Note: the PDK is modified. The flow below ran on ASAP7 with modified .lib files, in which the cells' delays, pin capacitances and power were randomly rescaled. The results are therefore not those of the original ASAP7. The other PDK files (.lef, .gds, wire RC) are unchanged.

<file path="src/rtl/line_xfer_ctrl.sv">
// Line transfer controller: optional victim writeback through a write manager,
// then a line fill through a read manager, with a bounded wait on each finish.
module line_xfer_ctrl #(
   parameter int TIMEOUT = 1024
) (
   input  logic         clk,
   input  logic         rst_n,
   input  logic         miss_req,
   input  logic [31:0]  miss_addr,
   input  logic         wb_dirty,
   input  logic [31:0]  wb_addr,
   input  logic [127:0] wb_data,
   output logic         busy,
   output logic         fill_valid,
   output logic [127:0] fill_data,
   output logic         err,
   output logic         wstart_rq,
   output logic [31:0]  win_addr,
   output logic [127:0] in_wdata,
   input  logic         finish_wresp,
   output logic         rstart_rq,
   output logic [31:0]  rin_addr,
   input  logic [127:0] rdat_m_data,
   input  logic         rdat_m_valid,
   input  logic         finish_mrd
);

   localparam int CW = (TIMEOUT > 1) ? $clog2(TIMEOUT) : 1;
   localparam logic [CW-1:0] CNT_LAST = CW'(TIMEOUT - 1);
   localparam logic [31:0] LINE_MASK = 32'hFFFF_FFF0;

   typedef enum logic [2:0] {
      IDLE    = 3'd0,
      WB_REQ  = 3'd1,
      WB_WAIT = 3'd2,
      RD_REQ  = 3'd3,
      RD_WAIT = 3'd4,
      DONE    = 3'd5
   } state_t;

   state_t         state_q, state_d;
   logic [31:0]    fill_addr_q, fill_addr_d;
   logic [31:0]    win_addr_q, win_addr_d;
   logic [127:0]   in_wdata_q, in_wdata_d;
   logic [127:0]   fill_data_q, fill_data_d;
   logic [CW-1:0]  cnt_q, cnt_d;
   logic           seen_q, seen_d;
   logic           err_q, err_d;
   logic           busy_q, busy_d;
   logic           wstart_q, wstart_d;
   logic           rstart_q, rstart_d;
   logic           fill_valid_q, fill_valid_d;

   // Next-state, datapath and registered-output decode
   always_comb begin
      state_d     = state_q;
      fill_addr_d = fill_addr_q;
      win_addr_d  = win_addr_q;
      in_wdata_d  = in_wdata_q;
      fill_data_d = fill_data_q;
      cnt_d       = cnt_q;
      seen_d      = seen_q;
      err_d       = err_q;

      case (state_q)
         IDLE: begin
            if (miss_req) begin
               fill_addr_d = miss_addr & LINE_MASK;
               win_addr_d  = wb_addr & LINE_MASK;
               in_wdata_d  = wb_data;
               err_d       = 1'b0;
               if (wb_dirty) begin
                  state_d = WB_REQ;
               end else begin
                  state_d = RD_REQ;
               end
            end else begin
               state_d = IDLE;
            end
         end
         WB_REQ: begin
            cnt_d   = {CW{1'b0}};
            state_d = WB_WAIT;
         end
         WB_WAIT: begin
            // A finish in the timeout cycle still wins
            if (finish_wresp) begin
               state_d = RD_REQ;
            end else if (cnt_q == CNT_LAST) begin
               err_d   = 1'b1;
               state_d = IDLE;
            end else begin
               cnt_d = cnt_q + {{(CW-1){1'b0}}, 1'b1};
            end
         end
         RD_REQ: begin
            cnt_d   = {CW{1'b0}};
            seen_d  = 1'b0;
            state_d = RD_WAIT;
         end
         RD_WAIT: begin
            if (rdat_m_valid) begin
               fill_data_d = rdat_m_data;
               seen_d      = 1'b1;
            end else begin
               seen_d = seen_q;
            end
            if (finish_mrd) begin
               if (seen_q || rdat_m_valid) begin
                  state_d = DONE;
               end else begin
                  err_d   = 1'b1;
                  state_d = IDLE;
               end
            end else if (cnt_q == CNT_LAST) begin
               err_d   = 1'b1;
               state_d = IDLE;
            end else begin
               cnt_d = cnt_q + {{(CW-1){1'b0}}, 1'b1};
            end
         end
         DONE: begin
            state_d = IDLE;
         end
         default: begin
            state_d = IDLE;
         end
      endcase

      busy_d       = (state_d != IDLE);
      wstart_d     = (state_d == WB_REQ);
      rstart_d     = (state_d == RD_REQ);
      fill_valid_d = (state_d == DONE);
   end

   // State, latched line data, wait counter and output registers
   always_ff @(posedge clk or negedge rst_n) begin
      if (!rst_n) begin
         state_q      <= IDLE;
         fill_addr_q  <= 32'd0;
         win_addr_q   <= 32'd0;
         in_wdata_q   <= 128'd0;
         fill_data_q  <= 128'd0;
         cnt_q        <= {CW{1'b0}};
         seen_q       <= 1'b0;
         err_q        <= 1'b0;
         busy_q       <= 1'b0;
         wstart_q     <= 1'b0;
         rstart_q     <= 1'b0;
         fill_valid_q <= 1'b0;
      end else begin
         state_q      <= state_d;
         fill_addr_q  <= fill_addr_d;
         win_addr_q   <= win_addr_d;
         in_wdata_q   <= in_wdata_d;
         fill_data_q  <= fill_data_d;
         cnt_q        <= cnt_d;
         seen_q       <= seen_d;
         err_q        <= err_d;
         busy_q       <= busy_d;
         wstart_q     <= wstart_d;
         rstart_q     <= rstart_d;
         fill_valid_q <= fill_valid_d;
      end
   end

   assign busy       = busy_q;
   assign fill_valid = fill_valid_q;
   assign fill_data  = fill_data_q;
   assign err        = err_q;
   assign wstart_rq  = wstart_q;
   assign win_addr   = win_addr_q;
   assign in_wdata   = in_wdata_q;
   assign rstart_rq  = rstart_q;
   assign rin_addr   = fill_addr_q;

endmodule

</file>
<file path="config.mk">
export PLATFORM = asap7
export DESIGN_NAME = line_xfer_ctrl
export DESIGN_NICKNAME = d
export VERILOG_FILES = /design/src/rtl/line_xfer_ctrl.sv
export SDC_FILE = /design/constraint.sdc
export NUM_CORES = 1
export LEC_CHECK = 0
export ABC_AREA = 1
export BC_NLDM_LIB_FILES = /design/modified/asap7sc7p5t_AO_RVT_FF_nldm_211120.lib /design/modified/asap7sc7p5t_INVBUF_RVT_FF_nldm_220122.lib /design/modified/asap7sc7p5t_OA_RVT_FF_nldm_211120.lib /design/modified/asap7sc7p5t_SIMPLE_RVT_FF_nldm_211120.lib /design/modified/asap7sc7p5t_SEQ_RVT_FF_nldm_220123.lib
export BUFFER_PORTS_ARGS = -buffer_cell BUFx4_ASAP7_75t_R
export CORE_UTILIZATION = 46
export CORNER = BC
export CTS_CLUSTER_DIAMETER = 40
export DETAILED_ROUTE_END_ITERATION = 12
export PLACE_DENSITY = 0.82
export SLEW_MARGIN = 15
export SYNTH_ARGS = -nofsm -noshare
export SYNTH_HDL_FRONTEND = slang
export SYNTH_SLANG_ARGS = --single-unit
</file>
<file path="constraint.sdc">
# times in ps, capacitances in fF
create_clock -name clk -period 200 [get_ports clk]
set_input_delay 0 -clock clk [delete_from_list [all_inputs] [get_ports clk]]
set_output_delay 0 -clock clk [all_outputs]
set_load 2 [all_outputs]
</file>
<file path="asap7_excerpts/config.mk">
# From asap7/config.mk (excerpt)
# A value set with ?= is a default, which the design's own settings replace.
export DONT_USE_CELLS          = *x1p*_ASAP7* *xp*_ASAP7*
export DONT_USE_CELLS          += SDF* ICG*
export PLACE_DENSITY ?= 0.60
export MIN_ROUTING_LAYER       ?= M2
export MIN_CLK_ROUTING_LAYER   ?= M4
export MAX_ROUTING_LAYER       ?= M7
</file>
<file path="asap7_excerpts/tech.lef">
# From asap7/lef/asap7_tech_1x_201209.lef (excerpt)
LAYER M1
  TYPE ROUTING ;
  DIRECTION VERTICAL ;
  PITCH 0.036 ;
  WIDTH 0.018 ;
END M1
LAYER M2
  TYPE ROUTING ;
  DIRECTION HORIZONTAL ;
  WIDTH 0.018 ;
  PITCH 0.045 0.036 ;
END M2
LAYER M3
  TYPE ROUTING ;
  DIRECTION VERTICAL ;
  PITCH 0.036 ;
  WIDTH 0.018 ;
END M3
LAYER M4
  TYPE ROUTING ;
  DIRECTION HORIZONTAL ;
  PITCH 0.048 ;
  WIDTH 0.024 ;
END M4
LAYER M5
  TYPE ROUTING ;
  DIRECTION VERTICAL ;
  PITCH 0.048 ;
  WIDTH 0.024 ;
END M5
LAYER M6
  TYPE ROUTING ;
  DIRECTION HORIZONTAL ;
  PITCH 0.064 ;
  WIDTH 0.032 ;
END M6
LAYER M7
  TYPE ROUTING ;
  DIRECTION VERTICAL ;
  PITCH 0.064 ;
  WIDTH 0.032 ;
  TYPE ROUTING ;
  DIRECTION VERTICAL ;
END M7
# From asap7/lef/asap7sc7p5t_28_R_1x_220121a.lef (excerpt)
SITE asap7sc7p5t
  CLASS CORE ;
  SIZE 0.054 BY 0.270 ;
END asap7sc7p5t
</file>
<file path="asap7_excerpts/setRC.tcl">
# From asap7/setRC.tcl (excerpt)
# kohm/um and fF/um, for estimates until the routed wires are extracted.
set_layer_rc -layer M2 -resistance 4.62311E-02 -capacitance 1.84542E-01
set_layer_rc -layer M3 -resistance 3.63251E-02 -capacitance 1.53955E-01
set_layer_rc -layer M4 -resistance 2.03083E-02 -capacitance 1.89434E-01
set_layer_rc -layer M5 -resistance 1.93005E-02 -capacitance 1.71593E-01
set_layer_rc -layer M6 -resistance 1.18619E-02 -capacitance 1.76146E-01
set_layer_rc -layer M7 -resistance 1.25311E-02 -capacitance 1.47030E-01
set_wire_rc -signal -resistance 3.23151E-02 -capacitance 1.73323E-01
set_wire_rc -clock -resistance 5.13971E-02 -capacitance 1.44549E-01
</file>
<file path="asap7_excerpts/modified/cells.lib">
/* Modified .lib (not the original ASAP7 values) */
/* An excerpt, not the whole library; the values are the modified ones that the flow read. It holds,
   for a selection of cell families, the type with the most instances after synthesis of the first
   run. It also covers part of the worst setup path after layout of the first run. Some of that
   path's arcs have their delay table, with only the index points near the path's slews and loads.
   Where several tables fit an arc's edges, the slowest sets its delay; tables that set no delay on
   this path are left out. Further tables are examples, with their first few index points only. All
   files have the units and conditions of the first. Other cells, attributes and tables are omitted.
   */
/* /design/modified/asap7sc7p5t_AO_RVT_FF_nldm_211120.lib (modified) */
library (asap7sc7p5t_AO_RVT_FF_nldm_211120) {
  delay_model : table_lookup;
  capacitive_load_unit (1,ff);
  leakage_power_unit : "1pW";
  time_unit : "1ps";
  voltage_unit : "1V";
  nom_voltage : 0.77;
  lu_table_template (delay_template_7x7_x1) {
    variable_1 : input_net_transition;
    variable_2 : total_output_net_capacitance;
  }
  power_lut_template (power_template_7x7_x1) {
    variable_1 : input_transition_time;
    variable_2 : total_output_net_capacitance;
  }
  cell (AO21x1_ASAP7_75t_R) {
    area : 0.08748;
    leakage_power () {
      value : 158.289;
    }
    pin (Y) {
      direction : output;
      function : "(A1 * A2) + (B)";
      max_capacitance : 46.08;
      timing () {
        related_pin : "B";
        timing_sense : positive_unate;
        timing_type : combinational;
        when : "(!A1 * A2)";
        cell_rise (delay_template_7x7_x1) {
          index_1 ("20, 40");
          index_2 ("0.72, 1.44");
          values ( \
            "13.6742, 15.7814", \
            "16.459, 18.5754" \
          );
        }
      }
      internal_power () {
        related_pin : "B";
        when : "(!A1 * !A2)";
        rise_power (power_template_7x7_x1) {
          index_1 ("5, 10, 20");
          index_2 ("0.72, 1.44");
          values ( \
            "0.0834572, 0.0873834", \
            "0.0794499, 0.0826807", \
            "0.0771036, 0.0800322" \
          );
        }
      }
    }
    pin (A1) {
      direction : input;
      capacitance : 0.632408;
      rise_capacitance : 0.632408;
      fall_capacitance : 0.623829;
    }
    pin (A2) {
      direction : input;
      capacitance : 0.646856;
      rise_capacitance : 0.646856;
      fall_capacitance : 0.646681;
    }
    pin (B) {
      direction : input;
      capacitance : 0.647152;
      rise_capacitance : 0.639354;
      fall_capacitance : 0.647152;
    }
  }
}
/* /design/modified/asap7sc7p5t_INVBUF_RVT_FF_nldm_220122.lib (modified) */
library (asap7sc7p5t_INVBUF_RVT_FF_nldm_211120) {
  lu_table_template (delay_template_7x7_x1) {
    variable_1 : input_net_transition;
    variable_2 : total_output_net_capacitance;
  }
  cell (BUFx24_ASAP7_75t_R) {
    area : 0.4374;
    pin (Y) {
      direction : output;
      function : "A";
      max_capacitance : 1474.56;
      timing () {
        related_pin : "A";
        timing_sense : positive_unate;
        timing_type : combinational;
        cell_fall (delay_template_7x7_x1) {
          index_1 ("10, 20");
          index_2 ("23.04, 46.08, 92.16");
          values ( \
            "15.1402, 17.9021, 22.8305", \
            "17.3888, 20.1551, 25.0813" \
          );
        }
      }
    }
    pin (A) {
      direction : input;
      capacitance : 2.71164;
      rise_capacitance : 2.71164;
      fall_capacitance : 2.7082;
    }
  }
  cell (BUFx2_ASAP7_75t_R) {
    area : 0.0729;
    leakage_power () {
      value : 133.947;
    }
    pin (Y) {
      direction : output;
      function : "A";
      max_capacitance : 92.16;
    }
    pin (A) {
      direction : input;
      capacitance : 0.600124;
      rise_capacitance : 0.600124;
      fall_capacitance : 0.599774;
    }
  }
  cell (INVx1_ASAP7_75t_R) {
    area : 0.04374;
    leakage_power () {
      value : 85.1283;
    }
    pin (Y) {
      direction : output;
      function : "!A";
      max_capacitance : 46.08;
      timing () {
        related_pin : "A";
        timing_sense : negative_unate;
        timing_type : combinational;
        cell_rise (delay_template_7x7_x1) {
          index_1 ("5, 10, 20");
          index_2 ("0.72, 1.44, 2.88");
          values ( \
            "4.47881, 6.18182, 9.51658", \
            "5.75337, 7.632, 10.9517", \
            "7.55712, 10.0525, 13.9846" \
          );
        }
      }
    }
    pin (A) {
      direction : input;
      capacitance : 0.670042;
      rise_capacitance : 0.670004;
      fall_capacitance : 0.670042;
    }
  }
}
/* /design/modified/asap7sc7p5t_OA_RVT_FF_nldm_211120.lib (modified) */
library (asap7sc7p5t_OA_RVT_FF_nldm_211120) {
  lu_table_template (delay_template_7x7_x1) {
    variable_1 : input_net_transition;
    variable_2 : total_output_net_capacitance;
  }
  cell (OAI21x1_ASAP7_75t_R) {
    area : 0.11664;
    leakage_power () {
      value : 123.626;
    }
    pin (Y) {
      direction : output;
      function : "(!A1 * !A2) + (!B)";
      max_capacitance : 46.08;
      timing () {
        related_pin : "A1";
        timing_sense : negative_unate;
        timing_type : combinational;
        cell_rise (delay_template_7x7_x1) {
          index_1 ("5, 10, 20");
          index_2 ("0.72, 1.44");
          values ( \
            "7.31914, 9.15844", \
            "8.76434, 10.5748", \
            "11.1762, 13.4155" \
          );
        }
      }
    }
    pin (A1) {
      direction : input;
      capacitance : 1.38792;
      rise_capacitance : 1.38792;
      fall_capacitance : 1.37191;
    }
    pin (A2) {
      direction : input;
      capacitance : 1.20839;
      rise_capacitance : 1.20692;
      fall_capacitance : 1.20839;
    }
    pin (B) {
      direction : input;
      capacitance : 1.54436;
      rise_capacitance : 1.54366;
      fall_capacitance : 1.54436;
    }
  }
}
/* /design/modified/asap7sc7p5t_SIMPLE_RVT_FF_nldm_211120.lib (modified) */
library (asap7sc7p5t_SIMPLE_RVT_FF_nldm_250407) {
  lu_table_template (delay_template_7x7) {
    variable_1 : input_net_transition;
    variable_2 : total_output_net_capacitance;
  }
  power_lut_template (power_template_7x7) {
    variable_1 : input_transition_time;
    variable_2 : total_output_net_capacitance;
  }
  cell (AND2x2_ASAP7_75t_R) {
    area : 0.08748;
    cell_leakage_power : 144.395;
    leakage_power () {
      value : 144.395;
    }
    pin (Y) {
      direction : output;
      function : "(A * B)";
      max_capacitance : 92.16;
    }
    pin (A) {
      direction : input;
      capacitance : 0.627735;
      rise_capacitance : 0.627735;
      fall_capacitance : 0.615202;
    }
    pin (B) {
      direction : input;
      capacitance : 0.640482;
      rise_capacitance : 0.639514;
      fall_capacitance : 0.640482;
    }
  }
  cell (AND2x6_ASAP7_75t_R) {
    area : 0.17496;
    pin (Y) {
      direction : output;
      function : "(A * B)";
      max_capacitance : 368.64;
      timing () {
        related_pin : "A";
        timing_sense : positive_unate;
        timing_type : combinational;
        cell_fall (delay_template_7x7) {
          index_1 ("5, 10, 20");
          index_2 ("11.52, 23.04, 46.08");
          values ( \
            "18.8928, 23.4862, 31.8984", \
            "20.4296, 25.0425, 33.4567", \
            "23.5076, 28.1278, 36.5489" \
          );
        }
      }
    }
    pin (A) {
      direction : input;
      capacitance : 1.25211;
      rise_capacitance : 1.25211;
      fall_capacitance : 1.22697;
    }
    pin (B) {
      direction : input;
      capacitance : 1.20645;
      rise_capacitance : 1.20499;
      fall_capacitance : 1.20645;
    }
  }
  cell (NAND2x1_ASAP7_75t_R) {
    area : 0.08748;
    cell_leakage_power : 190.59;
    leakage_power () {
      value : 190.59;
    }
    pin (Y) {
      direction : output;
      function : "(!A) + (!B)";
      max_capacitance : 46.08;
    }
    pin (A) {
      direction : input;
      capacitance : 0.873974;
      rise_capacitance : 0.873974;
      fall_capacitance : 0.846701;
    }
    pin (B) {
      direction : input;
      capacitance : 0.875246;
      rise_capacitance : 0.873941;
      fall_capacitance : 0.875246;
    }
  }
  cell (NAND2x2_ASAP7_75t_R) {
    area : 0.1458;
    pin (Y) {
      direction : output;
      function : "(!A) + (!B)";
      max_capacitance : 92.16;
      timing () {
        related_pin : "A";
        timing_sense : negative_unate;
        timing_type : combinational;
        cell_rise (delay_template_7x7) {
          index_1 ("20, 40");
          index_2 ("2.88, 5.76");
          values ( \
            "16.56, 21.2066", \
            "22.0375, 28.0967" \
          );
        }
      }
    }
    pin (A) {
      direction : input;
      capacitance : 1.70026;
      rise_capacitance : 1.70026;
      fall_capacitance : 1.64931;
    }
    pin (B) {
      direction : input;
      capacitance : 1.79963;
      rise_capacitance : 1.79654;
      fall_capacitance : 1.79963;
    }
  }
  cell (NOR2x1_ASAP7_75t_R) {
    area : 0.08748;
    cell_leakage_power : 85.3236;
    leakage_power () {
      value : 85.3236;
    }
    pin (Y) {
      direction : output;
      function : "(!A * !B)";
      max_capacitance : 46.08;
      internal_power () {
        related_pin : "B";
        rise_power (power_template_7x7) {
          index_1 ("5, 10, 20");
          index_2 ("0.72, 1.44");
          values ( \
            "0.460394, 0.471034", \
            "0.448564, 0.457388", \
            "0.446474, 0.450951" \
          );
        }
      }
    }
    pin (A) {
      direction : input;
      capacitance : 1.06765;
      rise_capacitance : 1.0317;
      fall_capacitance : 1.06765;
    }
    pin (B) {
      direction : input;
      capacitance : 1.08211;
      rise_capacitance : 1.08211;
      fall_capacitance : 1.08019;
    }
  }
  cell (NOR2x2_ASAP7_75t_R) {
    area : 0.1458;
    pin (Y) {
      direction : output;
      function : "(!A * !B)";
      max_capacitance : 92.16;
      timing () {
        related_pin : "B";
        timing_sense : negative_unate;
        timing_type : combinational;
        cell_fall (delay_template_7x7) {
          index_1 ("10, 20, 40");
          index_2 ("1.44, 2.88, 5.76");
          values ( \
            "7.42327, 9.46233, 13.0932", \
            "9.20304, 11.8996, 16.2192", \
            "11.5843, 15.0896, 20.7369" \
          );
        }
      }
    }
    pin (A) {
      direction : input;
      capacitance : 2.06614;
      rise_capacitance : 1.998;
      fall_capacitance : 2.06614;
    }
    pin (B) {
      direction : input;
      capacitance : 2.18205;
      rise_capacitance : 2.18205;
      fall_capacitance : 2.17791;
    }
  }
  cell (TIEHIx1_ASAP7_75t_R) {
    area : 0.04374;
    cell_leakage_power : 1.37511;
    leakage_power () {
      value : 1.37511;
    }
    pin (H) {
      direction : output;
      function : "1";
    }
  }
}
/* /design/modified/asap7sc7p5t_SEQ_RVT_FF_nldm_220123.lib (modified) */
library (asap7sc7p5t_SEQ_RVT_FF_nldm_220123) {
  lu_table_template (delay_template_7x7) {
    variable_1 : input_net_transition;
    variable_2 : total_output_net_capacitance;
  }
  power_lut_template (passive_power_template_7x1) {
    variable_1 : input_transition_time;
  }
  cell (DFFASRHQNx1_ASAP7_75t_R) {
    area : 0.37908;
    leakage_power () {
      value : 379.435;
    }
    pin (QN) {
      direction : output;
      function : "IQN";
      max_capacitance : 46.08;
      timing () {
        related_pin : "CLK";
        timing_sense : non_unate;
        timing_type : rising_edge;
        cell_fall (delay_template_7x7) {
          index_1 ("10, 20, 40");
          index_2 ("1.44, 2.88");
          values ( \
            "49.5339, 56.9875", \
            "52.8332, 60.2969", \
            "57.7264, 65.1793" \
          );
        }
      }
    }
    pin (CLK) {
      direction : input;
      capacitance : 0.39749;
      rise_capacitance : 0.39749;
      fall_capacitance : 0.397337;
      internal_power () {
        when : "(!D * !RESETN * !SETN * !QN)";
        rise_power (passive_power_template_7x1) {
          index_1 ("5, 10");
          values ( \
            "0.291015, 0.286804" \
          );
        }
      }
    }
    pin (D) {
      direction : input;
      capacitance : 0.492509;
      rise_capacitance : 0.492509;
      fall_capacitance : 0.490204;
    }
    pin (RESETN) {
      direction : input;
      capacitance : 0.634298;
      rise_capacitance : 0.634298;
      fall_capacitance : 0.632239;
    }
    pin (SETN) {
      direction : input;
      capacitance : 0.919923;
      rise_capacitance : 0.918067;
      fall_capacitance : 0.919923;
    }
    ff (IQN,IQNN) {
      clear : "!SETN";
      clocked_on : "CLK";
      next_state : "!D";
      preset : "!RESETN";
    }
  }
}
</file>
The following results are with the modified .lib, not the original.
# == Word level (Yosys, flattened, before mapping) ==
# Index checks and enable logic that the tools add are counted.
# word_totals
regBits,331
in_bits,327
out_inout_bits,325
# op_classes
n_addsub,1
muxes,19
reduce_logical,12
eq_ne,13
# op_table
operator,n
2-to-1 mux 10 bit,3
one-hot mux 10 bit (3 select lines),1
2-to-1 mux 3 bit,5
one-hot mux 3 bit (5 select lines),1
adder 10 x 1 -> 10 bit (second input constant),1
equality test 10 bit (second input constant),1
equality test 3 x 2 -> 1 bit (second input constant),3
nonzero test 3 bit,3
!= test 2 bit (second input constant),4
equality test 3 x 1 -> 1 bit (second input constant),2
equality test 3 bit (second input constant),2
2-to-1 mux 1 bit,6
AND reduction 2 bit,3
AND reduction 4 bit,1
logical NOT 3 bit,1
!= test 3 bit (second input constant),1
one-hot mux 1 bit (3 select lines),1
AND reduction 3 bit,1
2-to-1 mux 2 bit,1
one-hot mux 1 bit (2 select lines),1
nonzero test 2 bit,1
OR reduction 2 bit,1
logical OR 1 bit,1

# == Depth between registers and ports, before layout ==
# Gate-level depths: netlist of the first run.
# depth
ltp_word,5
mapped_depth,8

# == Least setup slack after synthesis of the first run ==
# Ideal clock, no wire load.
# synth_timing
path_type,register to register
startpoint,reg state_q[0]
endpoint,reg cnt_q[2]
slack_ps,-6.6
stages_incl_launch_ff,7
synth_period_minus_slack_ps,206.6
arrival_ps,188.8
path_cell_list,DFFASRHQNx1 > NAND2x2 > AND2x2 > OAI21x1 > OAI21x1 > NAND2x1 > NAND2x1
# synth_between
elab_chain_cells,4
elab_cells_between_ends,10
# synth_rtl
element,line_no,text
from (decl),41,"state_t state_q, state_d;"
from (signal assigned),152,state_q <= state_d;
equality test 3 x 2 -> 1 bit or equality test 3 x 1 -> 1 bit (tied branches),65,case (state_q)
OR reduction 2 bit (no line),-,
nonzero test 3 bit (no line),-,
AND reduction 3 bit (no line),-,
to (signal assigned),144,cnt_q <= {CW{1'b0}};
to (signal assigned),157,cnt_q <= cnt_d;
to (decl),46,"logic [CW-1:0] cnt_q, cnt_d;"
# Several ways; a longest one is shown, not always the timed one.
# A chain may end at the register's enable or synchronous reset.

# == Final worst setup path of the first run ==
# layout_timing
startpoint,reg state_q[0]
endpoint,reg fill_data_q[73] (netlist: fill_data[73])
# layout_between
elab_chain_cells,2
# layout_rtl
element,line_no,text
equality test 3 bit,65,
AND reduction 2 bit (no line),-,
to (signal assigned),156,fill_data_q <= fill_data_d;
to (decl),45,"logic [127:0] fill_data_q, fill_data_d;"
# No other way between the ends.

# == Use of the excerpt's cells after synthesis of the first run ==
# synth_cells_by_type
lib_cell,n,total_area_um2
INVx1,343,15.003
DFFASRHQNx1,331,125.475
NOR2x1,327,28.606
AO21x1,315,27.556
BUFx2,78,5.686
NAND2x1,30,2.624
OAI21x1,19,2.216
AND2x2,4,0.350
NAND2x2,2,0.292
NOR2x2,2,0.292
TIEHIx1,1,0.044
other types (12),36,4.695
total,1488,212.839

# == Worst setup path after layout of the first run, arc by arc ==
# Loads are pin plus wire capacitance. Wire resistance can move a delay away from a plain table lookup.
# layout_path_start
path_type,register to register
launch_clock_arrival_ps,46.6
# layout_arcs
lib_cell,pins,edge_in_out,wire_delay_in_ps,input_transition_ps,fanout,output_load_fF,arc_delay_ps,out_arrival_ps
DFFASRHQNx1,CLK -> QN,rise -> fall,0.0,18.4,2,2.75,58.9,105.5
NAND2x2,A -> Y,fall -> rise,0.4,31.4,3,4.34,22.2,128.1
NOR2x2,B -> Y,rise -> fall,0.7,26.3,3,3.23,13.4,142.2
AND2x6,A -> Y,fall -> fall,0.3,15.5,7,11.66,20.5,162.9
BUFx24,A -> Y,fall -> fall,4.0,18.7,48,51.46,15.7,182.6
NOR2x1,B -> Y,fall -> rise,30.2,95.6,1,0.99,17.8,230.6
AO21x1,B -> Y,rise -> rise,0.1,24.1,1,0.77,14.4,245.1
BUFx2,A -> Y,rise -> rise,0.1,9.3,1,0.81,8.9,254.0
# layout_capture
arrival_ps,254.1
t_required_ps,226.2
slack_ps,-27.9

The following results are with the modified .lib, not the original.
==> results by group, run 1 <==
Final layout
  – NumNets Final: slightly below 4000
  – Post-route insts no fill: 3782
  – Area growth, synth to finish: 83.0%
  – Register area: ~130 µm²
  – Multi-input logic area: around 67 µm²
  – Finished Cell Area: 389 µm²
  – Diode count: 0
  – Fillers: 1124
  – Share of cells above drive strength 1: 52.4%

Floorplan
  – Starting Density: around 47%
  – Die X: 23.5 µm
  – Core ar.: between 400 and 500 µm²
  – Row count: 79
  – Die area: 553 µm²
  – Die Height: 23.5 µm
  – # IOs: 652

Global route
  – Largest net degree at the start of global routing: between 60 and 70
  – Number of global-route vias before repair: 19100
  – Total track usage: 15.3%
  – First-pass GRT wire length: 10800 µm
  – Global route overflow: 0

Route
  – DRC: 0
  – Via density: 6.70
  – First-pass DRT Iterations: 4
  – WL M3: 5260 µm
  – DR iter-0 viols: 735
  – Wire length on M2: 2380 µm
  – Post-DRT Antenna Nets: 0
  – Highest layer used for signal routing: M7
  – Vias: 25300
  – Drt wl/cell: roughly 2.7 µm
  – WL final: 10100 µm
  – Routed wl M4: ~1600 µm

Synthesis
  – Synth top area share: approximately three fifths
  – FF+latch count, synth: between 300 and 400
  – Mapped Area: roughly 210 µm²
  – Syn Area/Cell: around 0.14 µm²
  – Ranking of synthesized cells by area: DFFASRHQNx1 (59%), NOR2x1 (13%), AO21x1 (13%), INVx1 (7.0%), BUFx2 (2.7%)
  – Synth cell types: 23
  – Yosys top cell by area: DFFASRHQNx1
  – Post-synth top cells: INVx1 (343), DFFASRHQNx1 (331), NOR2x1 (327)
  – Yosys warns: 1
  – Synth async-reset ratio: 100%
  – Seq/Total Area, Yosys: 59.0%
  – Most common cell in the netlist: INVx1
  – Cells after Synth: between 1000 and 1500
  – Synth Flop Type: DFFASRHQNx1

Timing
  – Skew final: 7.29 ps
  – Final min period: 228 ps
  – Max Fclk: 4390 MHz
  – Pin slew with the least headroom to its limit: 207 ps
  – Hold Vio Cnt, Final: roughly 210
  – Hold WS: -18.9 ps
  – Max-slew violations: 0
  – Setup violators final: 151
  – Unrepaired setup endpoints after global routing: yes
  – Worst setup margin: -27.9 ps
  – Worst slew margin: 35.4%
  – Final period utilization: 114%

Status
  – Status: finished, violations left
  – Failing checks: hold timing, setup timing

Power and ir drop
  – Static Leak: between 0.3 and 0.4 µW
  – Tot Pwr: between 10000 and 15000 µW
  – Max VDD drop: 19600 µV
  – Power per cell area: approximately 36000 mW/mm²

Clock tree
  – Clock Path Buffers: 3
  – Clock root buffer: BUFx8
  – CTS sink count: 331
  – CTS tree: done
  – TritonCTS buffer count: 16
  – CTS clk-pin slew, worst paths: 18 ps
  – Worst skew pair latency: 47 ps
  – H-tree Lvls: 1

Hold path
  – Hold WC Path Type: in -> reg

Critical path
  – Crit path kind: reg -> reg
  – Worst Setup End Kind: flip-flop
  – Worst Path Required: 226 ps
  – Crit path arrival time: 254 ps
  – Worst Path Max Fanout: 48
  – Startpoint types: flip-flop

Placed design
  – Dpl ws: -3.02 ps
  – Count of input and output buffers: 635
  – Post-DP Area: roughly 300 µm²
  – Routability congestion estimate from global placement: 0.619
  – Post-DP HPWL: 4700 µm
  – Dpl cells: 2592

Flow run
  – Max Cap Viol: 0
-- cell usage in the layout, fill, tap and decap left out, types with 2 or more instances in the layout --
cell         count
AND3x1           4
BUFx6f          23
OA21x2           2
NOR2x2           8
BUFx2         1162
NAND2x1         29
TIEHIx1        331
BUFx12           2
DFFASRHQNx1    331
NOR3x1           4
BUFx3           32
AOI21x1         12
INVx1          343
NAND2x2          3
BUFx12f          2
NAND3x1          7
OAI21x1         19
BUFx16f         14
TIELOx1          8
NOR2x1         321
AND2x2           3
BUFx4          635
BUFx8            3
BUFx4f           3
AO21x1         315
-- registers in the layout, summed over array words and instances, names as in the netlist --
name / count
seen_q: 1
err: 1
cnt_q: 10
state_q: 3
win_addr: 28
wstart_rq: 1
rin_addr: 28
fill_valid: 1
in_wdata: 128
rstart_rq: 1
busy: 1
fill_data: 128
-- worst max-delay path, stage by stage (launching register included) --
cell and delay, ps:
DFFASRHQNx1 59, NAND2x2 22, NOR2x2 13, AND2x6 20
BUFx24 16, NOR2x1 18, AO21x1 14, BUFx2 9
-- through the flow --
stage | TNS [ps] | utilization, %
3_5_place_dp | -14.3 | 65.1
2_1_floorplan | -39.7 | -
5_1_grt | -353 | 85.2
6_report | -840 | 85.2
4_1_cts | 0 | 74.8
3_3_place_gp | -4.09 | 65.1
-- report_power, final --
part / switching, µW / total (µW) / leakage (µW) / internal, µW
sequential: 1140 / 4880 / 0.0761 / 3740
clock: 769 / 1390 / 0.00919 / 620
combinational: 4050 / 7900 / 0.254 / 3850
-- what timing repair did --
item                                    in CTS  in global routing
endpoints found under the hold margin      584                322
endpoints found under the setup margin       6                147
setup buffers                                0                  6
resized for setup                            1                 11
hold buffers                               526                632
pin swaps                                    0                  3
-- per-layer routing --
metal	vias to the layer above	track usage, %
M7	-	0.192
M6	6	0
M5	12	8.24
M4	688	5.80
M3	3426	32.7
M2	12900	28.6
M1	8329	-
-- cell type report --
class / instances / share of cell area (%)
inverters: 344 / 3.87
well taps: 158 / 1.18
tie cells: 339 / 3.81
multi-input cells: 732 / 17.2
flip-flops and latches: 331 / 32.2
clock inverters: 1 / 0.0262
repair buffers: 1852 / 40.2
clock buffers: 25 / 1.54
-- kinds of logic (layout without fill, tap and decap cells) --
logic type	after synthesis	after routing	synth area share, %
AO/OA/AOI/OAI	349	349	14.8
buffers and inverters	423	2222	9.82
AND/OR/NAND/NOR	383	383	16.4
other	2	339	0.0411
flip-flops	331	331	59.0
-- final timing paths --
kind                            endpoint            from  cells after the start  slack, ps
max in group asynchronous   in_wdata[68]           rst_n                      7         89
min in group asynchronous   rin_addr[25]           rst_n                      6        -10
setup reg to reg           fill_data[73]      state_q[0]                      7        -28
hold reg to reg                 cnt_q[9]        cnt_q[9]                      1         50
setup / recovery           fill_data[73]      state_q[0]                      7        -28
hold / removal              fill_data[2]  rdat_m_data[2]                      4        -19
(Power assumes the default switching activity.)
==> run 2: changes to the inputs <==
- CORE_MARGIN: default -> 1
- CORE_UTILIZATION: 46 -> 45
- PLACE_DENSITY: 0.82 -> 0.81
The following results are with the modified .lib, not the original.
==> run 2 against run 1 <==
Clock skew is 3.6 ps lower. The run still ends with hold timing, setup timing unresolved. Sequential share of layout area down 0.44 points. Clock power up 7%. Largest cell class unchanged. Setup slack better by 6.8 ps.
==> results by group, run 2 (synthesized netlist as in run 1, its figures left out) <==
Hold path
  – Hold WC Path Type: in -> reg

Floorplan
  – Die area: roughly 560 µm²
  – Die Height: 23.7 µm
  – # IOs: 652
  – Die X: 23.7 µm
  – Starting Density: 45.4%
  – Core ar.: 469 µm²
  – Row count: 80

Final layout
  – NumNets Final: between 3000 and 4000
  – Commonest cells after routing, fill and taps aside: BUFx2 (1164), BUFx4 (637), INVx1 (343), DFFASRHQNx1 (331), TIEHIx1 (331)
  – Register area: 125 µm²
  – Fillers: 1181
  – Share of cells above drive strength 1: 53.4%
  – Most common cell after layout, fill and taps aside: BUFx2
  – Area growth, synth to finish: 85.5%
  – Diode count: 0
  – Multi-input logic area: 68.2 µm²

Clock tree
  – CTS clk-pin slew, worst paths: 12 ps
  – Clock root buffer: BUFx8
  – Worst skew pair latency: 44 ps
  – H-tree Lvls: 1
  – Clock Path Buffers: 3
  – CTS sink count: 331
  – TritonCTS buffer count: 17
  – CTS tree: done

Critical path
  – Crit path arrival time: between 200 and 250 ps
  – Crit path cell chain: NAND2x1, NOR2x2, BUFx6f, BUFx24, NOR2x1, AO21x1, BUFx2
  – Worst path bufs/invs: 3
  – Worst Path Required: about 230 ps
  – CP max-delay cell: DFFASRHQNx1
  – Worst Setup End Kind: flip-flop
  – Top Family by Delay on Critical Path: flip-flops
  – Worst Path Max Fanout: 54
  – Startpoint types: flip-flop
  – CP max stage delay: ~65 ps
  – Crit path kind: reg -> reg

Timing
  – Hold WS: -18.5 ps
  – Unrepaired setup endpoints after global routing: yes
  – Final min period: between 200 and 250 ps
  – Hold Vio Cnt, Final: 184
  – Max-slew violations: 0
  – Worst slew margin: approximately 56%
  – Final period utilization: 111%
  – Skew final: 3.71 ps
  – Pin slew with the least headroom to its limit: 142 ps
  – Setup TNS: -637 ps
  – Worst setup margin: -21.1 ps
  – Setup violators final: between 100 and 150
  – Max Fclk: 4520 MHz

Placed design
  – Routability congestion estimate from global placement: 0.590
  – Post-DP HPWL: between 4000 and 5000 µm
  – Count of input and output buffers: 635

Power and ir drop
  – Max VDD drop: 22200 µV
  – Power per cell area: 36800 mW/mm²
  – Static Leak: 0.348 µW

Flow run
  – Max Cap Viol: 0

Route
  – Vias: 25700
  – Post-DRT Antenna Nets: 0
  – Drt wl/cell: between 2 and 3 µm
  – First-pass DRT Iterations: 6
  – Via density: 6.75
  – WL final: 10500 µm
  – DR iter-0 viols: 617
  – DRC: 0

Global route
  – Largest net degree at the start of global routing: 61
  – Number of global-route vias before repair: 19300
  – Total track usage: 15.1%
  – Global route overflow: 0
  – First-pass GRT wire length: 10700 µm

Status
  – Status: finished, violations left
  – Failing checks: hold timing, setup timing
run 2: final cells by class:
cell class	instances	share of cell area [%]
inverter	344	3.81
multi-input combinational	732	17.3
tap	160	1.18
timing repair buffer	1876	40.5
clock buffer	27	1.68
sequential	331	31.8
clock inverter	2	0.0406
tie	339	3.76
run 2: metal layers:
metal / routed length, µm / track usage [%] / vias to the layer above
M1: - / - / 8381
M2: 2380 / 27.2 / 13100
M3: 5400 / 33.3 / 3474
M4: 1640 / 6.78 / 772
M5: 1010 / 7.03 / 16
M6: 7 / 0 / 10
M7: 25 / 0 / -
run 2: power breakdown:
group	internal [µW]	leakage, µW	switching [µW]
combinational	3950	0.262	4140
clock	695	0.0103	794
sequential	3750	0.0761	1190
total	8400	0.348	6130
run 2: worst reg2reg max path, stage delays in order, from the launching register on:
cell	delay [ps]
DFFASRHQNx1	65
NAND2x1	25
NOR2x2	15
BUFx6f	12
BUFx24	18
NOR2x1	46
AO21x1	14
BUFx2	10
run 2: final timing paths:
kind	from	end	slack, ps	cells after the start
hold reg to reg	cnt_q[9]	cnt_q[9]	48	1
hold / removal	rdat_m_data[40]	fill_data[40]	-19	4
setup / recovery	state_q[2]	in_wdata[53]	-21	7
setup reg to reg	state_q[2]	in_wdata[53]	-21	7
max in group asynchronous	rst_n	fill_data[86]	123	8
min in group asynchronous	rst_n	in_wdata[20]	5	7
run 2: timing repair:
item                       in CTS  in global routing
hold buffers                  528                636
setup endpoints to repair      25                188
resized for setup               1                 39
setup buffers                   1                 16
hold endpoints to repair      539                323
cloned                          0                  3
pin swaps                       1                  8
run 2: stage by stage:
stage	utilization, %	cell area [µm²]	total power, µW	cells	setup WS [ps]
floorplan	-	228	8090	1825	-6.62
global placement	63.7	299	10600	2598	-1.78
detailed placement	63.7	299	10700	2598	-8.10
CTS	73.4	344	12900	3156	0.798
global route	84.2	395	14800	3811	-19.9
finish	84.2	395	14500	3811	-21.1
==> run 3: changes to the inputs <==
- CELL_PAD_IN_SITES_DETAIL_PLACEMENT: default -> 1
- CELL_PAD_IN_SITES_GLOBAL_PLACEMENT: default -> 2
- CORE_UTILIZATION: 45 -> 29
- CTS_BUF_LIST: default -> BUFx2_ASAP7_75t_R
- PLACE_DENSITY: 0.81 -> 0.83
The following results are with the modified .lib, not the original.
==> run 3 against run 2 <==
The run still ends with hold timing, setup timing unresolved. Sequential share of layout area fell by 0.36 points. Cell count rose by 5.2%. Non-clock buffer count rose by 59. Largest power group unchanged. Highest routed layer unchanged.
==> results by group, run 3 (synthesized netlist as in run 1, its figures left out) <==
Critical path
  – R2R Path Start: state_q[0]
  – CP max-delay cell: DFFASRHQNx1
  – Critical path launch point: state_q[0]
  – Startpoint types: flip-flop
  – Worst Path Required: 235 ps
  – Worst Setup EP: in_wdata[121]
  – Crit path cell chain: NAND2x2, BUFx6f, NOR2x2, BUFx6f, BUFx12f, BUFx6f, NOR2x1, AO21x1
  – FF-to-FF End: in_wdata[121]
  – Most used cell, CP: BUFx6f
  – Flop2flop setup slack: -3 ps
  – Crit path arrival time: 238 ps
  – Crit path kind: reg -> reg
  – Worst Path Max Fanout: 24
  – Worst Setup End Kind: flip-flop
  – CP max stage delay: 56 ps
  – R2R depth: 8

Clock tree
  – TritonCTS buffer count: between 50 and 60
  – CTS tree: done
  – Clock root buffer: BUFx2
  – CTS clk-pin slew, worst paths: 14 ps
  – Clock Path Buffers: 3
  – Worst skew pair latency: 52 ps
  – H-tree Lvls: 2
  – CTS sink count: 331

Route
  – Via density: 5.99
  – WL final: 10000 µm
  – DRC: 0
  – First-pass DRT Iterations: 5
  – DR iter-0 viols: between 400 and 500
  – Drt wl/cell: 2.50 µm
  – Post-DRT Antenna Nets: 0
  – Vias: 24000

Global route
  – Largest net degree at the start of global routing: 59
  – Total track usage: 10.3%
  – First-pass GRT wire length: roughly 11000 µm
  – Number of global-route vias before repair: 19800
  – Global route overflow: 0

Power and ir drop
  – Max VDD drop: 14300 µV
  – Power per cell area: 33000 mW/mm²
  – Static Leak: roughly 0.35 µW

Final layout
  – Diode count: 0
  – NumNets Final: roughly 4100
  – Post-route insts no fill: 4010
  – Multi-input logic area: 68.1 µm²
  – Commonest cells after routing, fill and taps aside: BUFx2 (1292), BUFx4 (635), INVx1 (349), DFFASRHQNx1 (331), TIEHIx1 (331)
  – Finished Cell Area: 399 µm²
  – Most common cell after layout, fill and taps aside: BUFx2
  – Area growth, synth to finish: 87.6%
  – Share of cells above drive strength 1: 54.5%
  – Final core occ: 54.7%
  – Fillers: approximately 5500
  – Register area: 125 µm²

Status
  – Failing checks: hold timing, setup timing
  – Status: finished, violations left

Floorplan
  – Die X: 29.1 µm
  – Starting Density: 29.1%
  – Row count: 100
  – # IOs: 652
  – Die area: 846 µm²
  – Die Height: 29.1 µm
  – Core ar.: 730 µm²

Timing
  – Worst setup margin: -3.32 ps
  – Skew final: 6.07 ps
  – Final period utilization: 102%
  – Unrepaired setup endpoints after global routing: yes
  – Final min period: 203 ps
  – Hold Vio Cnt, Final: slightly below 200
  – Max Fclk: ~4900 MHz
  – Hold WS: -27.0 ps
  – Setup violators final: 13
  – Pin slew with the least headroom to its limit: 180 ps
  – Worst slew margin: 43.8%
  – Max-slew violations: 0

Hold path
  – Hold WC Path Type: in -> reg

Flow run
  – Max Cap Viol: 0

Placed design
  – Dpl cells: 2690
  – Post-DP Area: around 300 µm²
  – Count of input and output buffers: 635
  – Routability congestion estimate from global placement: about 0.58
  – Post-DP HPWL: 5150 µm
run 3: cell count changes in the layout (fill, tap and decap cells not counted), sizes merged:
cell | previous run | this run
BUF | 1903 | 2001
INV | 346 | 356
run 3: worst min-delay path by stage:
| stage | endpoint | from | depth (start not counted) |
|---|---|---|---|
| floorplan | busy | rst_n | 0 |
| global placement | in_wdata[99] | rst_n | 1 |
| detailed placement | in_wdata[99] | rst_n | 1 |
| CTS | in_wdata[86] | wb_data[86] | 2 |
| global route | rin_addr[14] | miss_addr[14] | 4 |
| finish | fill_data[75] | rdat_m_data[75] | 4 |
run 3: layout make-up:
class | instances | share of cell area, %
Tie cell | 339 | 3.71
Tap cell | 251 | 1.83
Clock inverter | 12 | 0.153
Multi-Input combinational cell | 732 | 17.1
Inverter | 344 | 3.77
Sequential cell | 331 | 31.4
Timing Repair Buffer | 1935 | 40.9
Clock buffer | 66 | 1.20
run 3: where the power goes:
part,switching (µW),internal [µW],leakage [µW],total [µW]
Combinational,3670,3480,0.264,7150
Sequential,1100,3740,0.0761,4840
Clock,847,336,0.00519,1180
Total,5620,7550,0.346,13200
run 3: stage by stage:
step / setup TNS [ps] / hold WS, ps / total power, µW / worst slack, ps
6_report: -23.0 / -27.0 / 13200 / -3.32
4_1_cts: 0 / -46.0 / 12200 / 3.10
5_1_grt: -122 / -34.8 / 13600 / -6.44
3_3_place_gp: -16.1 / 0.512 / 10600 / -2.84
2_1_floorplan: -39.7 / -19.9 / 8090 / -6.62
3_5_place_dp: -44.5 / 0.422 / 10700 / -8.83
run 3: metal layers:
layer	vias to the layer above	wire [µm]	global-route usage [%]
M1	8585	-	-
M2	13000	2930	19.9
M3	1811	5420	20.7
M4	561	965	4.39
M5	2	711	5.62
M6	2	0	0
M7	-	3	0
run 3: worst max-delay path: cells and delay by family, from the launching register on:
family | cells | cell delay [ps]
compound gates | 1 | 16
simple gates | 3 | 46
flops | 1 | 56
buf+inv | 4 | 47
run 3: timing repair:
item,CTS,global route
setup endpoints to repair,32,73
gates resized for setup,1,41
setup buffers,2,15
gates cloned,0,0
hold buffers,556,670
hold endpoints to repair,622,330
pin swaps,1,2
